This design was run with modified .lib files in place of the original ASAP7 PDK's. Gate delays, capacitances and power were changed (see the excerpt below), so these are not the results of the original ASAP7. The PDK's .lef, .gds and wire RC files are unchanged.

### src/rtl/gdp_sequencer.sv
// Gaussian distance pipeline sequencer: streams every (senone, component) stat read
// for one observation vector into the gdp pipeline and writes back one score per senone.
module gdp_sequencer #(
    parameter int N_COMPONENTS = 25,
    parameter int N_SENONES    = 500,
    parameter int DATA_W       = 16,
    parameter int RD_LAT       = 1,
    parameter int ADDR_W       = 14,
    parameter int SEN_W        = 9
) (
    input  logic                             clk,
    input  logic                             reset_n,
    input  logic [N_COMPONENTS*DATA_W-1:0]   x,
    input  logic                             new_vector,
    output logic                             stat_rd_en,
    output logic [ADDR_W-1:0]                stat_addr,
    input  logic [3*DATA_W-1:0]              stat_data,
    output logic                             gdp_valid,
    output logic                             gdp_first,
    output logic                             gdp_last,
    output logic [DATA_W-1:0]                gdp_x,
    output logic [DATA_W-1:0]                gdp_mean,
    output logic [DATA_W-1:0]                gdp_omega,
    output logic [DATA_W-1:0]                gdp_k,
    input  logic                             gdp_result_valid,
    input  logic [DATA_W-1:0]                gdp_ln_p,
    output logic                             score_we,
    output logic [SEN_W-1:0]                 score_addr,
    output logic [DATA_W-1:0]                score_data,
    output logic                             busy,
    output logic                             gdp_done,
    output logic                             overrun
);

    localparam int CW    = $clog2(N_COMPONENTS);
    localparam int RES_W = SEN_W + 1;

    localparam logic [1:0] S_IDLE  = 2'd0;
    localparam logic [1:0] S_ISSUE = 2'd1;
    localparam logic [1:0] S_DRAIN = 2'd2;
    localparam logic [1:0] S_DONE  = 2'd3;

    localparam logic [ADDR_W-1:0] LAST_ADDR = ADDR_W'(N_SENONES * N_COMPONENTS - 1);
    localparam logic [CW-1:0]     LAST_COMP = CW'(N_COMPONENTS - 1);
    localparam logic [RES_W-1:0]  RES_TOTAL = RES_W'(N_SENONES);

    logic [1:0]                              state_q, state_d;
    logic [N_COMPONENTS-1:0][DATA_W-1:0]     x_reg_q, x_reg_d;
    logic [CW-1:0]                           comp_q, comp_d;
    logic [ADDR_W-1:0]                       addr_q, addr_d;
    logic                                    rd_en_q, rd_en_d;
    logic [RES_W-1:0]                        res_cnt_q, res_cnt_d;
    logic                                    busy_q, busy_d;
    logic                                    done_q, done_d;
    logic                                    overrun_q, overrun_d;
    logic                                    score_we_q, score_we_d;
    logic [SEN_W-1:0]                        score_addr_q, score_addr_d;
    logic [DATA_W-1:0]                       score_data_q, score_data_d;
    logic [RD_LAT-1:0]                       tv_q, tv_d, tf_q, tf_d, tl_q, tl_d;
    logic [RD_LAT-1:0][CW-1:0]               tc_q, tc_d;

    // Frame control: issue counters, result collection and overrun tracking.
    always_comb begin
        state_d      = state_q;
        x_reg_d      = x_reg_q;
        comp_d       = comp_q;
        addr_d       = addr_q;
        rd_en_d      = rd_en_q;
        res_cnt_d    = res_cnt_q;
        busy_d       = busy_q;
        done_d       = 1'b0;
        overrun_d    = overrun_q;
        score_we_d   = 1'b0;
        score_addr_d = score_addr_q;
        score_data_d = score_data_q;
        case (state_q)
            S_IDLE: begin
                if (new_vector) begin
                    state_d   = S_ISSUE;
                    x_reg_d   = x;
                    overrun_d = 1'b0;
                    busy_d    = 1'b1;
                    rd_en_d   = 1'b1;
                    addr_d    = {ADDR_W{1'b0}};
                    comp_d    = {CW{1'b0}};
                    res_cnt_d = {RES_W{1'b0}};
                end else begin
                    state_d = S_IDLE;
                end
            end
            S_ISSUE: begin
                if (addr_q == LAST_ADDR) begin
                    rd_en_d = 1'b0;
                    state_d = S_DRAIN;
                end else begin
                    addr_d = addr_q + {{(ADDR_W-1){1'b0}}, 1'b1};
                    comp_d = (comp_q == LAST_COMP) ? {CW{1'b0}} : comp_q + {{(CW-1){1'b0}}, 1'b1};
                end
            end
            S_DRAIN: begin
                if (res_cnt_q == RES_TOTAL) begin
                    state_d = S_DONE;
                    busy_d  = 1'b0;
                    done_d  = 1'b1;
                end else begin
                    state_d = S_DRAIN;
                end
            end
            S_DONE: begin
                state_d = S_IDLE;
            end
            default: begin
                state_d = S_IDLE;
                busy_d  = 1'b0;
                rd_en_d = 1'b0;
            end
        endcase

        if (gdp_result_valid && (state_q == S_ISSUE || state_q == S_DRAIN) && (res_cnt_q != RES_TOTAL)) begin
            score_we_d   = 1'b1;
            score_addr_d = res_cnt_q[SEN_W-1:0];
            score_data_d = gdp_ln_p;
            res_cnt_d    = res_cnt_q + {{(RES_W-1){1'b0}}, 1'b1};
        end else begin
            score_we_d = 1'b0;
        end

        // A vector that shows up during DONE is still rejected; only IDLE accepts.
        if (new_vector && (state_q != S_IDLE)) begin
            overrun_d = 1'b1;
        end else begin
            overrun_d = overrun_d;
        end
    end

    // Tag pipe: delays issue-side tags by RD_LAT so they line up with stat_data.
    always_comb begin
        tv_d = tv_q;
        tf_d = tf_q;
        tl_d = tl_q;
        tc_d = tc_q;
        for (int i = RD_LAT - 1; i > 0; i--) begin
            tv_d[i] = tv_q[i-1];
            tf_d[i] = tf_q[i-1];
            tl_d[i] = tl_q[i-1];
            tc_d[i] = tc_q[i-1];
        end
        tv_d[0] = rd_en_q;
        tf_d[0] = rd_en_q && (comp_q == {CW{1'b0}});
        tl_d[0] = rd_en_q && (comp_q == LAST_COMP);
        tc_d[0] = comp_q;
    end

    // Pipeline feed: tags come from flops, stat fields arrive this cycle from storage.
    always_comb begin
        if (tv_q[RD_LAT-1]) begin
            gdp_x     = x_reg_q[tc_q[RD_LAT-1]];
            gdp_mean  = stat_data[3*DATA_W-1 -: DATA_W];
            gdp_omega = stat_data[2*DATA_W-1 -: DATA_W];
            gdp_k     = stat_data[DATA_W-1:0];
        end else begin
            gdp_x     = {DATA_W{1'b0}};
            gdp_mean  = {DATA_W{1'b0}};
            gdp_omega = {DATA_W{1'b0}};
            gdp_k     = {DATA_W{1'b0}};
        end
    end

    assign gdp_valid  = tv_q[RD_LAT-1];
    assign gdp_first  = tf_q[RD_LAT-1];
    assign gdp_last   = tl_q[RD_LAT-1];
    assign stat_rd_en = rd_en_q;
    assign stat_addr  = addr_q;
    assign score_we   = score_we_q;
    assign score_addr = score_addr_q;
    assign score_data = score_data_q;
    assign busy       = busy_q;
    assign gdp_done   = done_q;
    assign overrun    = overrun_q;

    // State registers; an async reset abandons any frame in flight.
    always_ff @(posedge clk or negedge reset_n) begin
        if (!reset_n) begin
            state_q      <= S_IDLE;
            x_reg_q      <= '0;
            comp_q       <= {CW{1'b0}};
            addr_q       <= {ADDR_W{1'b0}};
            rd_en_q      <= 1'b0;
            res_cnt_q    <= {RES_W{1'b0}};
            busy_q       <= 1'b0;
            done_q       <= 1'b0;
            overrun_q    <= 1'b0;
            score_we_q   <= 1'b0;
            score_addr_q <= {SEN_W{1'b0}};
            score_data_q <= {DATA_W{1'b0}};
            tv_q         <= {RD_LAT{1'b0}};
            tf_q         <= {RD_LAT{1'b0}};
            tl_q         <= {RD_LAT{1'b0}};
            tc_q         <= '0;
        end else begin
            state_q      <= state_d;
            x_reg_q      <= x_reg_d;
            comp_q       <= comp_d;
            addr_q       <= addr_d;
            rd_en_q      <= rd_en_d;
            res_cnt_q    <= res_cnt_d;
            busy_q       <= busy_d;
            done_q       <= done_d;
            overrun_q    <= overrun_d;
            score_we_q   <= score_we_d;
            score_addr_q <= score_addr_d;
            score_data_q <= score_data_d;
            tv_q         <= tv_d;
            tf_q         <= tf_d;
            tl_q         <= tl_d;
            tc_q         <= tc_d;
        end
    end

endmodule

### config.mk
export PLATFORM = asap7
export DESIGN_NAME = gdp_sequencer
export DESIGN_NICKNAME = d
export VERILOG_FILES = /design/src/rtl/gdp_sequencer.sv
export SDC_FILE = /design/constraint.sdc
export NUM_CORES = 1
export LEC_CHECK = 0
export ABC_CLOCK_PERIOD_IN_PS = 410
export BC_NLDM_LIB_FILES = /design/modified/asap7sc7p5t_AO_RVT_FF_nldm_211120.lib /design/modified/asap7sc7p5t_INVBUF_RVT_FF_nldm_220122.lib /design/modified/asap7sc7p5t_OA_RVT_FF_nldm_211120.lib /design/modified/asap7sc7p5t_SIMPLE_RVT_FF_nldm_211120.lib /design/modified/asap7sc7p5t_SEQ_RVT_FF_nldm_220123.lib
export BUFFER_PORTS_ARGS = -buffer_cell BUFx2_ASAP7_75t_R
export CAP_MARGIN = 20
export CORE_MARGIN = 0.75
export CORE_UTILIZATION = 62
export CORNER = BC
export CTS_BUF_LIST = BUFx8_ASAP7_75t_R
export CTS_CLUSTER_SIZE = 20
export DETAILED_ROUTE_END_ITERATION = 12
export PLACE_DENSITY = 0.88
export SLEW_MARGIN = 20
export SYNTH_ARGS = -nofsm -noshare
export SYNTH_HDL_FRONTEND = slang
export SYNTH_SLANG_ARGS = --single-unit
### constraint.sdc
# times in ps, capacitances in fF
create_clock -name clk -period 410 [get_ports clk]
set_input_delay 82 -clock clk [delete_from_list [all_inputs] [get_ports clk]]
set_output_delay 82 -clock clk [all_outputs]
set_load 2 [all_outputs]
### asap7_excerpts/config.mk
# Some lines of asap7/config.mk
# A value set with ?= is a default, which the design's own settings replace.
export DONT_USE_CELLS          = *x1p*_ASAP7* *xp*_ASAP7*
export DONT_USE_CELLS          += SDF* ICG*
export PLACE_DENSITY ?= 0.60
export MIN_ROUTING_LAYER       ?= M2
export MIN_CLK_ROUTING_LAYER   ?= M4
export MAX_ROUTING_LAYER       ?= M7
### asap7_excerpts/tech.lef
# Some lines of asap7/lef/asap7_tech_1x_201209.lef
LAYER M1
  TYPE ROUTING ;
  DIRECTION VERTICAL ;
  PITCH 0.036 ;
  WIDTH 0.018 ;
END M1
LAYER M2
  TYPE ROUTING ;
  DIRECTION HORIZONTAL ;
  WIDTH 0.018 ;
  PITCH 0.045 0.036 ;
END M2
LAYER M3
  TYPE ROUTING ;
  DIRECTION VERTICAL ;
  PITCH 0.036 ;
  WIDTH 0.018 ;
END M3
LAYER M4
  TYPE ROUTING ;
  DIRECTION HORIZONTAL ;
  PITCH 0.048 ;
  WIDTH 0.024 ;
END M4
LAYER M5
  TYPE ROUTING ;
  DIRECTION VERTICAL ;
  PITCH 0.048 ;
  WIDTH 0.024 ;
END M5
LAYER M6
  TYPE ROUTING ;
  DIRECTION HORIZONTAL ;
  PITCH 0.064 ;
  WIDTH 0.032 ;
END M6
LAYER M7
  TYPE ROUTING ;
  DIRECTION VERTICAL ;
  PITCH 0.064 ;
  WIDTH 0.032 ;
  TYPE ROUTING ;
  DIRECTION VERTICAL ;
END M7
# Some lines of asap7/lef/asap7sc7p5t_28_R_1x_220121a.lef
SITE asap7sc7p5t
  CLASS CORE ;
  SIZE 0.054 BY 0.270 ;
END asap7sc7p5t
### asap7_excerpts/setRC.tcl
# Some lines of asap7/setRC.tcl
# kohm/um and fF/um, for estimates until the routed wires are extracted.
set_layer_rc -layer M2 -resistance 4.62311E-02 -capacitance 1.84542E-01
set_layer_rc -layer M3 -resistance 3.63251E-02 -capacitance 1.53955E-01
set_layer_rc -layer M4 -resistance 2.03083E-02 -capacitance 1.89434E-01
set_layer_rc -layer M5 -resistance 1.93005E-02 -capacitance 1.71593E-01
set_layer_rc -layer M6 -resistance 1.18619E-02 -capacitance 1.76146E-01
set_layer_rc -layer M7 -resistance 1.25311E-02 -capacitance 1.47030E-01
set_wire_rc -signal -resistance 3.23151E-02 -capacitance 1.73323E-01
set_wire_rc -clock -resistance 5.13971E-02 -capacitance 1.44549E-01
### asap7_excerpts/modified/cells.lib
/* modified .lib (not the original values) */
/* An excerpt, not the whole library; the values are the modified ones that the flow read. It holds,
   for a selection of cell families, the type with the most instances after synthesis of run 1. Some
   cells of the worst setup path after synthesis of run 1 are included. Some of that path's arcs
   have their delay table, with only the index points near the path's slews and loads. Where several
   tables fit an arc's edges, the slowest sets its delay; tables that set no delay on this path are
   left out. Further tables are examples, with their first few index points only. Units and nominal
   conditions, the same in each file, are given once. Everything else is left out. */
/* /design/modified/asap7sc7p5t_AO_RVT_FF_nldm_211120.lib (modified) */
library (asap7sc7p5t_AO_RVT_FF_nldm_211120) {
  delay_model : table_lookup;
  capacitive_load_unit (1,ff);
  leakage_power_unit : "1pW";
  time_unit : "1ps";
  voltage_unit : "1V";
  nom_voltage : 0.77;
  lu_table_template (delay_template_7x7_x1) {
    variable_1 : input_net_transition;
    variable_2 : total_output_net_capacitance;
  }
  power_lut_template (power_template_7x7_x1) {
    variable_1 : input_transition_time;
    variable_2 : total_output_net_capacitance;
  }
  cell (AO21x1_ASAP7_75t_R) {
    area : 0.08748;
    leakage_power () {
      value : 79.5546;
    }
    pin (Y) {
      direction : output;
      function : "(A1 * A2) + (B)";
      internal_power () {
        related_pin : "B";
        when : "(!A1 * !A2)";
        rise_power (power_template_7x7_x1) {
          index_1 ("5, 10");
          index_2 ("0.72, 1.44, 2.88");
          values ( \
            "0.209266, 0.219111, 0.227648", \
            "0.199218, 0.207319, 0.216156" \
          );
        }
      }
    }
    pin (A1) {
      direction : input;
      capacitance : 0.849411;
    }
    pin (A2) {
      direction : input;
      capacitance : 0.868817;
    }
    pin (B) {
      direction : input;
      capacitance : 0.869214;
    }
  }
  cell (AOI211x1_ASAP7_75t_R) {
    area : 0.17496;
    pin (Y) {
      direction : output;
      function : "(!A1 * !B * !C) + (!A2 * !B * !C)";
      timing () {
        related_pin : "A1";
        timing_sense : negative_unate;
        timing_type : combinational;
        cell_fall (delay_template_7x7_x1) {
          index_1 ("10, 20, 40");
          index_2 ("0.72, 1.44");
          values ( \
            "7.13564, 8.93437", \
            "8.20802, 10.0856", \
            "9.94911, 12.0047" \
          );
        }
      }
    }
    pin (A1) {
      direction : input;
      capacitance : 1.2546;
    }
    pin (A2) {
      direction : input;
      capacitance : 1.36589;
    }
    pin (B) {
      direction : input;
      capacitance : 1.33585;
    }
    pin (C) {
      direction : input;
      capacitance : 1.45176;
    }
  }
}
/* /design/modified/asap7sc7p5t_INVBUF_RVT_FF_nldm_220122.lib (modified) */
library (asap7sc7p5t_INVBUF_RVT_FF_nldm_211120) {
  lu_table_template (delay_template_7x7_x1) {
    variable_1 : input_net_transition;
    variable_2 : total_output_net_capacitance;
  }
  cell (BUFx2_ASAP7_75t_R) {
    area : 0.0729;
    leakage_power () {
      value : 108.723;
    }
    pin (Y) {
      direction : output;
      function : "A";
      timing () {
        related_pin : "A";
        timing_sense : positive_unate;
        timing_type : combinational;
        cell_rise (delay_template_7x7_x1) {
          index_1 ("10, 20, 40");
          index_2 ("5.76, 11.52, 23.04");
          values ( \
            "12.2634, 16.841, 25.8389", \
            "13.8611, 18.438, 27.4423", \
            "16.1015, 20.7221, 29.7303" \
          );
        }
      }
    }
    pin (A) {
      direction : input;
      capacitance : 0.721303;
    }
  }
  cell (INVx1_ASAP7_75t_R) {
    area : 0.04374;
    leakage_power () {
      value : 36.5301;
    }
    pin (Y) {
      direction : output;
      function : "!A";
      timing () {
        related_pin : "A";
        timing_sense : negative_unate;
        timing_type : combinational;
        cell_rise (delay_template_7x7_x1) {
          index_1 ("20, 40, 80");
          index_2 ("2.88, 5.76");
          values ( \
            "13.3417, 19.6527", \
            "17.7958, 25.4051", \
            "23.9546, 34.1987" \
          );
        }
      }
    }
    pin (A) {
      direction : input;
      capacitance : 0.670042;
    }
  }
}
/* /design/modified/asap7sc7p5t_OA_RVT_FF_nldm_211120.lib (modified) */
library (asap7sc7p5t_OA_RVT_FF_nldm_211120) {
  lu_table_template (delay_template_7x7_x1) {
    variable_1 : input_net_transition;
    variable_2 : total_output_net_capacitance;
  }
  cell (OA211x2_ASAP7_75t_R) {
    area : 0.11664;
    leakage_power () {
      value : 113.166;
    }
    pin (Y) {
      direction : output;
      function : "(A1 * B * C) + (A2 * B * C)";
    }
    pin (A1) {
      direction : input;
      capacitance : 0.790102;
    }
    pin (A2) {
      direction : input;
      capacitance : 0.832812;
    }
    pin (B) {
      direction : input;
      capacitance : 0.638045;
    }
    pin (C) {
      direction : input;
      capacitance : 0.653001;
    }
  }
  cell (OA33x2_ASAP7_75t_R) {
    area : 0.1458;
    pin (Y) {
      direction : output;
      function : "(A1 * B1) + (A1 * B2) + (A1 * B3) + (A2 * B1) + (A2 * B2) + (A2 * B3) + (A3 * B1) + (A3 * B2) + (A3 * B3)";
      timing () {
        related_pin : "B1";
        timing_sense : positive_unate;
        timing_type : combinational;
        when : "(A1 * !A2 * !A3 * !B2 * !B3)";
        cell_fall (delay_template_7x7_x1) {
          index_1 ("10, 20");
          index_2 ("1.44, 2.88");
          values ( \
            "17.219, 19.3295", \
            "18.2123, 20.3218" \
          );
        }
      }
    }
    pin (A1) {
      direction : input;
      capacitance : 0.844655;
    }
    pin (A2) {
      direction : input;
      capacitance : 0.802134;
    }
    pin (A3) {
      direction : input;
      capacitance : 0.895771;
    }
    pin (B1) {
      direction : input;
      capacitance : 0.894742;
    }
    pin (B2) {
      direction : input;
      capacitance : 0.866382;
    }
    pin (B3) {
      direction : input;
      capacitance : 0.947371;
    }
  }
}
/* /design/modified/asap7sc7p5t_SIMPLE_RVT_FF_nldm_211120.lib (modified) */
library (asap7sc7p5t_SIMPLE_RVT_FF_nldm_250407) {
  lu_table_template (delay_template_7x7) {
    variable_1 : input_net_transition;
    variable_2 : total_output_net_capacitance;
  }
  power_lut_template (power_template_7x7) {
    variable_1 : input_transition_time;
    variable_2 : total_output_net_capacitance;
  }
  cell (AND2x2_ASAP7_75t_R) {
    area : 0.08748;
    cell_leakage_power : 147.137;
    leakage_power () {
      value : 147.137;
    }
    pin (Y) {
      direction : output;
      function : "(A * B)";
      timing () {
        related_pin : "A";
        timing_sense : positive_unate;
        timing_type : combinational;
        cell_rise (delay_template_7x7) {
          index_1 ("5, 10");
          index_2 ("1.44, 2.88, 5.76");
          values ( \
            "9.96866, 11.6756, 14.6201", \
            "10.634, 12.3393, 15.2799" \
          );
        }
      }
    }
    pin (A) {
      direction : input;
      capacitance : 0.565527;
    }
    pin (B) {
      direction : input;
      capacitance : 0.577011;
    }
  }
  cell (NAND2x1_ASAP7_75t_R) {
    area : 0.08748;
    cell_leakage_power : 125.599;
    leakage_power () {
      value : 125.599;
    }
    pin (Y) {
      direction : output;
      function : "(!A) + (!B)";
      timing () {
        related_pin : "A";
        timing_sense : negative_unate;
        timing_type : combinational;
        cell_rise (delay_template_7x7) {
          index_1 ("5, 10, 20");
          index_2 ("0.72, 1.44, 2.88");
          values ( \
            "5.81621, 7.3179, 10.237", \
            "7.04549, 8.55615, 11.4951", \
            "9.22072, 11.0182, 14.073" \
          );
        }
      }
    }
    pin (A) {
      direction : input;
      capacitance : 1.45662;
    }
    pin (B) {
      direction : input;
      capacitance : 1.45874;
    }
  }
  cell (NOR2x1_ASAP7_75t_R) {
    area : 0.08748;
    cell_leakage_power : 63.3046;
    leakage_power () {
      value : 63.3046;
    }
    pin (Y) {
      direction : output;
      function : "(!A * !B)";
      timing () {
        related_pin : "A";
        timing_sense : negative_unate;
        timing_type : combinational;
        cell_rise (delay_template_7x7) {
          index_1 ("5, 10");
          index_2 ("0.72, 1.44, 2.88");
          values ( \
            "3.70679, 4.73882, 6.75734", \
            "4.37261, 5.43758, 7.4662" \
          );
        }
      }
      internal_power () {
        related_pin : "B";
        rise_power (power_template_7x7) {
          index_1 ("5, 10, 20");
          index_2 ("0.72, 1.44, 2.88");
          values ( \
            "0.664366, 0.679719, 0.692068", \
            "0.647295, 0.660028, 0.676808", \
            "0.644279, 0.650739, 0.661441" \
          );
        }
      }
    }
    pin (A) {
      direction : input;
      capacitance : 1.56879;
    }
    pin (B) {
      direction : input;
      capacitance : 1.59003;
    }
  }
  cell (OR2x2_ASAP7_75t_R) {
    area : 0.08748;
    cell_leakage_power : 164.47;
    leakage_power () {
      value : 164.47;
    }
    pin (Y) {
      direction : output;
      function : "(A) + (B)";
      timing () {
        related_pin : "A";
        timing_sense : positive_unate;
        timing_type : combinational;
        cell_rise (delay_template_7x7) {
          index_1 ("5, 10, 20");
          index_2 ("1.44, 2.88");
          values ( \
            "11.9983, 13.9768", \
            "13.3093, 15.2826", \
            "15.7802, 17.7534" \
          );
        }
      }
    }
    pin (A) {
      direction : input;
      capacitance : 0.665978;
    }
    pin (B) {
      direction : input;
      capacitance : 0.663569;
    }
  }
  cell (TIEHIx1_ASAP7_75t_R) {
    area : 0.04374;
    cell_leakage_power : 1.09835;
    leakage_power () {
      value : 1.09835;
    }
    pin (H) {
      direction : output;
      function : "1";
    }
  }
  cell (XNOR2x2_ASAP7_75t_R) {
    area : 0.16038;
    cell_leakage_power : 194.5;
    leakage_power () {
      value : 194.5;
    }
    pin (Y) {
      direction : output;
      function : "(A * B) + (!A * !B)";
      timing () {
        related_pin : "A";
        timing_sense : non_unate;
        timing_type : combinational;
        cell_rise (delay_template_7x7) {
          index_1 ("5, 10, 20");
          index_2 ("1.44, 2.88");
          values ( \
            "10.3676, 11.5014", \
            "10.9453, 12.0817", \
            "11.9565, 13.0914" \
          );
        }
      }
    }
    pin (A) {
      direction : input;
      capacitance : 1.50431;
    }
    pin (B) {
      direction : input;
      capacitance : 1.40993;
    }
  }
}
/* /design/modified/asap7sc7p5t_SEQ_RVT_FF_nldm_220123.lib (modified) */
library (asap7sc7p5t_SEQ_RVT_FF_nldm_220123) {
  lu_table_template (delay_template_7x7) {
    variable_1 : input_net_transition;
    variable_2 : total_output_net_capacitance;
  }
  power_lut_template (passive_power_template_7x1) {
    variable_1 : input_transition_time;
  }
  cell (DFFASRHQNx1_ASAP7_75t_R) {
    area : 0.37908;
    leakage_power () {
      value : 320.327;
    }
    pin (QN) {
      direction : output;
      function : "IQN";
      timing () {
        related_pin : "CLK";
        timing_sense : non_unate;
        timing_type : rising_edge;
        cell_fall (delay_template_7x7) {
          index_1 ("5, 10");
          index_2 ("2.88, 5.76");
          values ( \
            "41.6134, 50.187", \
            "42.9821, 51.5532" \
          );
        }
      }
    }
    pin (CLK) {
      direction : input;
      capacitance : 0.603782;
      internal_power () {
        when : "(!D * !RESETN * !SETN * !QN)";
        rise_power (passive_power_template_7x1) {
          index_1 ("5, 10");
          values ( \
            "0.48168, 0.47471" \
          );
        }
      }
    }
    pin (D) {
      direction : input;
      capacitance : 0.748115;
    }
    pin (RESETN) {
      direction : input;
      capacitance : 0.963491;
    }
    pin (SETN) {
      direction : input;
      capacitance : 1.39735;
    }
    ff (IQN,IQNN) {
      clear : "!SETN";
      clocked_on : "CLK";
      next_state : "!D";
      preset : "!RESETN";
    }
  }
}
The following results are with the modified .lib, not the original.
* Word level (Yosys, flattened, before mapping)
Index checks and enable logic that the tools add are counted.
** Cells by class
- $add $sub $neg :: 3
- $lt $le $gt $ge :: 1
- Equal/unequal tests :: 11
- Mux-type cells :: 31
- Reductions and logical operators :: 21
** Operator list (number)
- $bmux W16 S5 :: 1
- $mux W16 :: 5
- $mux W10 :: 3
- $mux W14 :: 2
- $pmux W14 S2 :: 1
- $mux W5 :: 3
- $add A14 B1 Y14 const B :: 1
- $eq A14 B14 Y1 const B :: 1
- $reduce_bool A2 Y1 :: 7
- $mux W1 :: 11
- $add A10 B1 Y10 const B :: 1
- $eq A10 B9 Y1 const B :: 1
- $ne A10 B9 Y1 const B :: 1
- $pmux W5 S2 :: 1
- $reduce_and A3 Y1 :: 3
- $ne A2 B2 Y1 const B :: 4
- $pmux W2 S4 :: 1
- $lt A5 B6 Y1 const B :: 1
- $reduce_and A2 Y1 :: 3
- $add A5 B1 Y5 const B :: 1
- $eq A5 B5 Y1 const B :: 1
- $logic_and A1 B1 Y1 :: 5
- $logic_not A5 Y1 :: 1
- $eq A2 B2 Y1 const B :: 2
- other kinds (5) :: 6
** Storage, ports and cells
- Register bits after elaboration :: 469
- Bits of input ports :: 468
- Word-level logic and storage cells :: 107

* Logic depth before layout (Yosys ltp)
Gate-level depths: netlist of run 1.
- Depth in word-level cells :: 6
- Mapped depth :: 9
- Gate-level depth less buffers :: 6

* Worst setup path after synthesis of run 1
OpenSTA, ideal clock, no wires.
- Path type :: flip-flop to output port
- Start point :: reg tc_q[1] (netlist bit)
- End point :: out gdp_x[0]
- Arrival time :: 161.8 ps
- Required time :: 328.0 ps
- Slack :: 166.2 ps
- Stages on the path, launching flop included :: 8
- Path buffers :: 3
- Cell sequence :: DFFASRHQNx1 > INVx1 > BUFx2 > BUFx2 > BUFx2 > AOI211x1 > OA33x2 > OA221x2
** On the way
- Longest elaborated chain between the ends :: 3
** RTL lines
- start, declared :: line 60 : logic [RD_LAT-1:0][CW-1:0] tc_q, tc_d;
- start signal, assigned :: line 216 : tc_q <= tc_d;
- $bmux W16 S5 :: line 157 : gdp_x = x_reg_q[tc_q[RD_LAT-1]];
- $mux W16 (not written as such) :: line 157
- $mux W16 :: line 156 : if (tv_q[RD_LAT-1]) begin
- end, declared :: line 21 : output logic [DATA_W-1:0] gdp_x,
Every way passes these cells. The select of a mux whose other input is x is not followed.

* Worst setup path after layout of run 1
- Start point :: reg tc_q[1] (netlist bit)
- End point :: out gdp_x[12]
The elaborated chain is that of the path after synthesis.

* The excerpt's cells in the synthesized netlist of run 1
** Cells by type
- AO21x1 :: number 567, area of all instances 49.601 um^2
- DFFASRHQNx1 :: number 469, area of all instances 177.789 um^2
- NOR2x1 :: number 309, area of all instances 27.031 um^2
- AND2x2 :: number 267, area of all instances 23.357 um^2
- INVx1 :: number 201, area of all instances 8.792 um^2
- BUFx2 :: number 170, area of all instances 12.393 um^2
- OA211x2 :: number 123, area of all instances 14.347 um^2
- NAND2x1 :: number 100, area of all instances 8.748 um^2
- OR2x2 :: number 28, area of all instances 2.449 um^2
- AOI211x1 :: number 18, area of all instances 3.149 um^2
- OA33x2 :: number 16, area of all instances 2.333 um^2
- XNOR2x2 :: number 5, area of all instances 0.802 um^2
- TIEHIx1 :: number 1, area of all instances 0.044 um^2
- other types (16) :: number 176, area of all instances 20.674 um^2
- total :: number 2450, area of all instances 351.509 um^2

* Worst setup path after synthesis of run 1, arc by arc
OpenSTA, ideal clock, no wires.
** Launch
- Path type :: flip-flop to output port
- Clock arrival at the launching flip-flop :: 0.0 ps
** Arcs
- DFFASRHQNx1 :: timing arc CLK -> QN, edge in and out rise -> fall, input transition 0.0 ps, load 5.68 fF, arc delay 48.6 ps
- INVx1 :: timing arc A -> Y, edge in and out fall -> rise, input transition 35.7 ps, load 3.52 fF, arc delay 18.5 ps
- BUFx2 :: timing arc A -> Y, edge in and out rise -> rise, input transition 23.9 ps, load 6.46 fF, arc delay 14.9 ps
- BUFx2 :: timing arc A -> Y, edge in and out rise -> rise, input transition 13.2 ps, load 10.09 fF, arc delay 16.2 ps
- BUFx2 :: timing arc A -> Y, edge in and out rise -> rise, input transition 19.3 ps, load 12.43 fF, arc delay 19.0 ps
- AOI211x1 :: timing arc A1 -> Y, edge in and out rise -> fall, input transition 23.4 ps, load 0.89 fF, arc delay 9.0 ps
- OA33x2 :: timing arc B1 -> Y, edge in and out fall -> fall, input transition 11.7 ps, load 1.47 fF, arc delay 17.4 ps
- OA221x2 :: timing arc A2 -> Y, edge in and out fall -> fall, input transition 7.8 ps, load 2.00 fF, arc delay 18.2 ps
** At the end point
- Arrival time :: 161.8 ps
- Required time :: 328.0 ps
- Slack :: 166.2 ps

The following results are with the modified .lib, not the original.
==> metrics.cfg, run 1 <==
[timing]
slew_headroom_pct = 22.0
clock_skew_ps = 3.39
setup_viol = 0
min_period_ps = 352
fmax_mhz = 2840
tightest_slew_ps = 250
post-route-period-util_pct = 85.8
layout_setup_ws_ps = 58.0
whs_ps = 33.6
slew_violations = 0
rsz0062_at_grt = no
hold_viol = 0
setup_tns_ps = 0

[global_routing]
grt_first_pass_wirelength_mm = 14.2
grt_pass1_vias = 25100
grt_max_degree = 89
track_usage_pct = 17.7
grt_overflow = 0

[floorplan]
start_util_pct = 63.0
core_um2 = 558
rows = 87
dieArea_um2 = 641
chipHeight_um = 25.3
dieWidth_um = 25.3
io_pins = 579

[cts]
path_clk_slew_ps = 9
cts_hold_buffers = 0
post-cts-setup-buffers = 0
cts_max_path_buffers = 3
cts_resized = 0
clk_latency_ps = 41
cts_buffers = 48
root_buffer = BUFx8
htreeDepth = 2
cts_tree = built
clock-sinks = 469

[power]
peakVddDrop_uv = 12800
p_leak_nw = 283
total_power_mw = 8.05
power_density_mw_per_mm2 = 19000

[placement]
hpwl_mm = 7.31
port_buffers = 578
gp_congestion = 0.674
place_ws_ps = 104

[synth]
ys_seq_area_share_pct = 50.6
synth_top_area_share_pct = 50.6
synth_xor_xnor_area_share_pct = 0.274
avgSynthCellArea_um2 = 0.143
syn-instance-count = 2450
ys_types = 29
synth_compound_area_share_pct = 23.6
synth-simple-area-share_pct = 19.0
ys.warnings.count = 1
synth_comb_area_leader = compound AO/OA/AOI/OAI gates
synth_seq_cells = 469
ys.flop_type = DFFASRHQNx1
synth-adder-area-share_pct = 0
synthTopCellsByArea = DFFASRHQNx1 (51%), AO21x1 (14%), NOR2x1 (7.7%)
async_reset_ff_share_pct = 100
yosysTopAreaCell = DFFASRHQNx1
syn_area_um2 = 352

[routing]
drt-total-wl_mm = 9.70
wl_m4_mm = 1.71
routed.top_layer = M7
firstDrtPassIters = 4
vias = 27600
routedWlPerCell_um = 2.68
drc = 0
viasPerCell = 7.63
wl_m3_mm = 4.71
drtIter0Drc = 952
drt-m2-wl_mm = 2.67
detail-route-antenna-nets = 0

[finish]
layout_commonest_cell = BUFx2
fillers = 2689
insertedDiodeCount = 0
drive_gt1_share_pct = 34.7
layout_common_cells = BUFx2 (577), AO21x1 (567), DFFASRHQNx1 (469), TIEHIx1 (469), NOR2x1 (309)
nNetsFinal = 3872
area.growth.synth_to_final_pct = 20.3

[setup_path]
reg2reg_to = x_reg_q[286]
cp.required_ps = 328
endpoint_kind = primary output
crit_fanout = 60
critical_path_class = flip-flop to primary output
critical_path_arrival_ps = 270
startpoint = tc_q[1]
worstSetupStartpointType = flip-flop
r2r-start = state_q[0]
crit_end = gdp_x[12]
r2r_slack_ps = 143
r2r_cells = 4

[status]
status = completed

[hold_path]
min_path_type = flip-flop to flip-flop

[run]
drv.max_cap_violation_count = 0

## cell families after synthesis
kind of cell           after synthesis
AO/OA/AOI/OAI                      825
XOR/XNOR                             6
buffers and inverters              390
flip-flops                         469
other                                1
AND/OR/NAND/NOR                    759
## where the power goes
part	switching (mW)	internal, mW
Clock	0.708	0.988
Sequential	0.272	2.50
Combinational	1.68	1.90
Total	2.66	5.39
## worst max-delay path: stages, from the launching register on
cell and delay, ps:
DFFASRHQNx1 37, BUFx3 30, NOR2x1 56, OA211x2 35, AO21x1 10, OA33x2 17
OA221x2 19, BUFx2 9
## state kept, by name, summed over array words and instances, names as in the netlist, 2 cells and up
name        flops
comp_q          5
tc_q            5
stat_addr      14
score_data     16
res_cnt_q      10
x_reg_q       400
state_q         2
score_addr      9
## per-stage QoR
stage / utilization, % / std cells / area (um^2)
after global placement: 73.5 / 3527 / 410
after CTS: 75.7 / 3613 / 423
after global routing: 75.8 / 3614 / 423
final: 75.8 / 3614 / 423
after floorplan: - / 2918 / 372
after detailed placement: 73.5 / 3527 / 410
## per-layer routing
layer / global-route usage [%] / up-vias
M1: - / 9574
M2: 37.6 / 14500
M7: 0.296 / -
M5: 6.69 / 10
M4: 7.11 / 490
M6: 0.256 / 6
M3: 36.0 / 2964
## worst min-delay path by stage
stage                     slack (ps)  depth (start not counted)           from             to
after global placement            33                          1  score_addr[2]  score_addr[2]
after detailed placement          33                          1  score_addr[0]  score_addr[0]
final                             34                          1  score_addr[0]  score_addr[0]
after floorplan                   32                          1  score_addr[2]  score_addr[2]
after global routing              35                          1  score_addr[6]  score_addr[6]
after CTS                         34                          1  score_addr[0]  score_addr[0]
## cell usage after synthesis (all sizes together) (4+ instances only)
| master | n |
|---|---|
| AO21 | 574 |
| DFFASRHQN | 469 |
| NOR2 | 309 |
| AND2 | 267 |
| INV | 202 |
| BUF | 188 |
| OA211 | 123 |
| NAND2 | 100 |
| OA21 | 30 |
| OR2 | 28 |
| AND3 | 24 |
| OAI21 | 22 |
| AOI211 | 18 |
| OR3 | 17 |
| AOI22 | 16 |
| OA221 | 16 |
| OA33 | 16 |
| OR4 | 7 |
| AOI21 | 6 |
| XNOR2 | 5 |
| AND4 | 4 |
| AO32 | 4 |
## final cells by class
| type | instances | area, um^2 | area share (%) |
|---|---|---|---|
| clock buffer | 63 | 11.0 | 2.61 |
| clock inverter | 23 | 1.39 | 0.328 |
| inverter | 202 | 8.88 | 2.10 |
| multi-input combinational | 1590 | 151 | 35.7 |
| sequential | 469 | 178 | 42.0 |
| tap | 174 | 5.07 | 1.20 |
| tie | 469 | 20.5 | 4.85 |
| timing repair buffer | 624 | 47.4 | 11.2 |
Note: power is estimated with default switching activity, not from simulation.
==> run 2: changes to the inputs <==
- CORE_ASPECT_RATIO: default -> 1.75
The following results are with the modified .lib, not the original.
==> metrics.cfg, run 2 (same netlist as run 1, synthesis figures left out) <==
[routing]
firstDrtPassIters = 6
routedWlPerCell_um = 2.66
vias = 27300
drtIter0Drc = 973
wl_m3_mm = 4.88
wl_m4_mm = 1.68
drt-m2-wl_mm = 2.64
detail-route-antenna-nets = 0
drt-total-wl_mm = 9.75
viasPerCell = 7.44
drc = 0

[floorplan]
start_util_pct = 62.4
dieWidth_um = 19.5
dieArea_um2 = 643
io_pins = 579
chipHeight_um = 33.0
rows = 116
core_um2 = 563

[placement]
dpl_cell_area_um2 = 413
port_buffers = 578
hpwl_mm = 7.43
gp_congestion = 0.632

[status]
violations = slew limit
status = finished with violations

[timing]
clock_skew_ps = 3.36
setup_tns_ps = 0
hold_viol = 0
slew_headroom_pct = -10.2
setup_viol = 0
fmax_mhz = 2620
min_period_ps = 382
rsz0062_at_grt = no
post-route-period-util_pct = 93.1
tightest_slew_ps = 353
slew_violations = 35

[global_routing]
grt_first_pass_wirelength_mm = 14.4
grt_max_degree = 103
grt_overflow = 0
grt_pass1_vias = 25100
track_usage_pct = 17.9

[finish]
insertedDiodeCount = 0
nNetsFinal = 3875
layout_commonest_cell = BUFx2
drive_gt1_share_pct = 34.6
layout_common_cells = BUFx2 (577), AO21x1 (567), DFFASRHQNx1 (469), TIEHIx1 (469), NOR2x1 (309)
fillers = 2676
seq_area_um2 = 178
largest_register_ffs = 400
multi_input_area_um2 = 151
top_register = x_reg_q
area.growth.synth_to_final_pct = 20.8
stdcell_area_um2 = 424

[cts]
cts_resized = 0
path_clk_slew_ps = 9
cts_hold_buffers = 0
cts_max_path_buffers = 3
cts_buffers = 45
root_buffer = BUFx8
post-cts-setup-buffers = 0
cts_tree = built
clock-sinks = 469
htreeDepth = 2
clk_latency_ps = 40

[power]
p_seq_share_pct = 34.4
p_switching_mw = 2.67
peakVddDrop_uv = 8100
internal-power_mw = 5.33
p_comb_share_pct = 45.5
swShare_pct = 33.4
p_leak_nw = 284
power_density_mw_per_mm2 = 18800
power.share.clock_pct = 20.0

[setup_path]
worstSetupStartpointType = flip-flop
cp.required_ps = 328
critical_path_class = flip-flop to primary output
endpoint_kind = primary output
r2r_slack_ps = 125
critical_path_arrival_ps = 300
crit_fanout = 60

[run]
drv.max_cap_violation_count = 0

[hold_path]
min_path_type = flip-flop to flip-flop

==> run 2: layout make-up <==
| cell class | instances | area share [%] |
|---|---|---|
| timing repair buffer | 630 | 11.4 |
| inverter | 202 | 2.09 |
| tap | 232 | 1.59 |
| multi-input combinational | 1590 | 35.5 |
| clock inverter | 20 | 0.244 |
| tie | 469 | 4.83 |
| sequential | 469 | 41.9 |
| clock buffer | 59 | 2.43 |
==> run 2: metal layers <==
layer  GRT usage, %  part of all wire, %  up-vias
M1                -                    -     9576
M2             37.9                   27    14500
M3             37.5                   50     2800
M4             6.62                   17      364
M5             6.19                  5.6        8
M6                0                0.062        0
M7                0                    0        -
==> run 2: critical path, cell delays in order, from the launching register on <==
cell and delay (ps):
DFFASRHQNx1 38, BUFx3 29, NOR2x1 58, OA211x2 36
AO21x1 10, OA33x2 17, OA221x2 18, BUFx2 9
==> run 2: final timing paths <==
kind / start / to / cells past startpoint
max in group asynchronous: reset_n / x_reg_q[76] / 2
min: busy / busy / 1
max: tc_q[1] / gdp_x[12] / 7
min in group asynchronous: reset_n / x_reg_q[322] / 1
max reg2reg: state_q[0] / stat_addr[2] / 4
min reg2reg: busy / busy / 1
==> run 2: stage by stage <==
stage          worst slack, ps  std cells  utilization [%]  power, mW  hold WS [ps]
3_3_place_gp               105       3591             73.3       6.33          33.4
6_report                  28.1       3671             75.4       8.00          34.1
2_1_floorplan              166       2918                -       5.73          32.4
5_1_grt                   27.5       3671             75.4       8.12          33.8
4_1_cts                   52.0       3670             75.3       7.94          32.4
3_5_place_dp              98.4       3591             73.3       6.36          33.9
==> run 2: power groups by stage <==
stage	sequential [mW]	combinational, mW	clock, mW
3_3_place_gp	2.78	3.55	0
6_report	2.75	3.64	1.60
5_1_grt	2.76	3.70	1.65
4_1_cts	2.75	3.59	1.60
2_1_floorplan	2.73	3.00	0
3_5_place_dp	2.78	3.58	0
==> run 3: changes to the inputs <==
- RECOVER_POWER: default -> 100
The following results are with the modified .lib, not the original.
==> metrics.cfg, run 3 (same netlist as run 1, synthesis figures left out) <==
[cts]
cts_max_path_buffers = 3
cts_buffers = 45
path_clk_slew_ps = 9
post-cts-setup-buffers = 0
clock-sinks = 469
root_buffer = BUFx8
clk_latency_ps = 41
htreeDepth = 2
cts_hold_buffers = 0
cts_tree = built
cts_resized = 0

[global_routing]
grt_pass1_vias = 25100
grt_overflow = 0
track_usage_pct = 17.9
grt_max_degree = 103
grt_first_pass_wirelength_mm = 14.4

[timing]
min_period_ps = 386
clock_skew_ps = 3.31
slew_violations = 136
tightest_slew_ps = 491
hold_viol = 0
setup_viol = 0
post-route-period-util_pct = 94.2
rsz0062_at_grt = no
slew_headroom_pct = -53.3
fmax_mhz = 2590
setup_tns_ps = 0

[power]
peakVddDrop_uv = 7900
power.share.clock_pct = 20.1
total_power_mw = 8.00
swShare_pct = 33.4
p_seq_share_pct = 34.5
p_switching_mw = 2.67
p_leak_nw = 279
p_comb_share_pct = 45.5
internal-power_mw = 5.32
power_density_mw_per_mm2 = 18900

[finish]
insertedDiodeCount = 0
top_register = x_reg_q
layout_commonest_cell = BUFx2
layout_common_cells = BUFx2 (616), AO21x1 (567), DFFASRHQNx1 (469), TIEHIx1 (469), NOR2x1 (309)
largest_register_ffs = 400
area.growth.synth_to_final_pct = 20.2
nNetsFinal = 3875
drive_gt1_share_pct = 34.5

[floorplan]
core_um2 = 563
rows = 116
dieWidth_um = 19.5
chipHeight_um = 33.0
start_util_pct = 62.4
dieArea_um2 = 643
io_pins = 579

[status]
status = finished with violations
violations = capacitance limit, slew limit

[routing]
viasPerCell = 7.40
wl_m3_mm = 4.90
wl_m4_mm = 1.70
routedWlPerCell_um = 2.66
vias = 27100
drc = 0
firstDrtPassIters = 4
drt-total-wl_mm = 9.77
drt-m2-wl_mm = 2.63
drtIter0Drc = 1002
detail-route-antenna-nets = 0

[setup_path]
cp_slowest_stage_delay_ps = 151
crit_fanout = 68
crit_slowest_cell = OR3x1
critical_path_class = flip-flop to flip-flop
endpoint_kind = flip-flop
cp.required_ps = 436
worstSetupStartpointType = flip-flop
critical_path_arrival_ps = 412
path_buf_inv = 2
crit_chain = INVx1, OR3x1, BUFx2, AO21x1
critPathTopFamily = simple AND/OR/NAND/NOR gates

[placement]
gp_congestion = 0.632
hpwl_mm = 7.43
port_buffers = 578

[hold_path]
min_path_type = flip-flop to flip-flop

[run]
drv.max_cap_violation_count = 4

-- run 3: worst register-to-register path: cells and delay by family (launching register included) --
kind,cells,stage delay (ps)
AND/OR/NAND/NOR,1,151
AO/OA/AOI/OAI,1,31
flip-flops,1,53
buffers and inverters,2,137
-- run 3: routing by layer --
layer	GRT usage [%]	up-vias	part of all wire, %
M1	-	9576	-
M2	37.9	14400	27
M3	37.5	2821	50
M4	6.62	344	17
M5	6.19	2	5.6
M6	0	0	0
M7	0	-	0
-- run 3: power groups by stage --
stage	clock network [mW]	registers, mW	logic (mW)
2_1_floorplan	0	2.73	3.00
3_3_place_gp	0	2.78	3.55
3_5_place_dp	0	2.78	3.58
4_1_cts	1.60	2.75	3.59
5_1_grt	1.65	2.77	3.70
6_report	1.60	2.76	3.64
-- run 3: cell type report --
type	count	area, um^2
Sequential cell	469	178
Multi-Input combinational cell	1590	151
Fill cell	2707	141
Timing Repair Buffer	630	46.5
Tie cell	469	20.5
Clock buffer	59	10.3
Inverter	202	8.85
Tap cell	232	6.77
Clock inverter	20	1.04
-- run 3: path summary, 6_finish.rpt --
path	start	slack, ps	endpoint	cells past startpoint
max	state_q[0]	24	x_reg_q[337]	4
min	busy	34	busy	1
max reg2reg	state_q[0]	24	x_reg_q[337]	4
min reg2reg	busy	34	busy	1
max in group asynchronous	reset_n	154	stat_addr[7]	2
min in group asynchronous	reset_n	44	x_reg_q[322]	1
-- run 3: through the flow --
stage                     setup slack, ps  instances  cell area [um^2]  hold slack (ps)  utilization, %
after floorplan                       166       2918               372             32.4               -
after global placement                105       3591               413             33.4            73.3
after detailed placement             98.4       3591               413             33.9            73.3
after CTS                            52.0       3670               424             32.4            75.3
after global routing                 18.8       3671               422             35.1            75.0
final                                23.7       3671               422             34.0            75.0
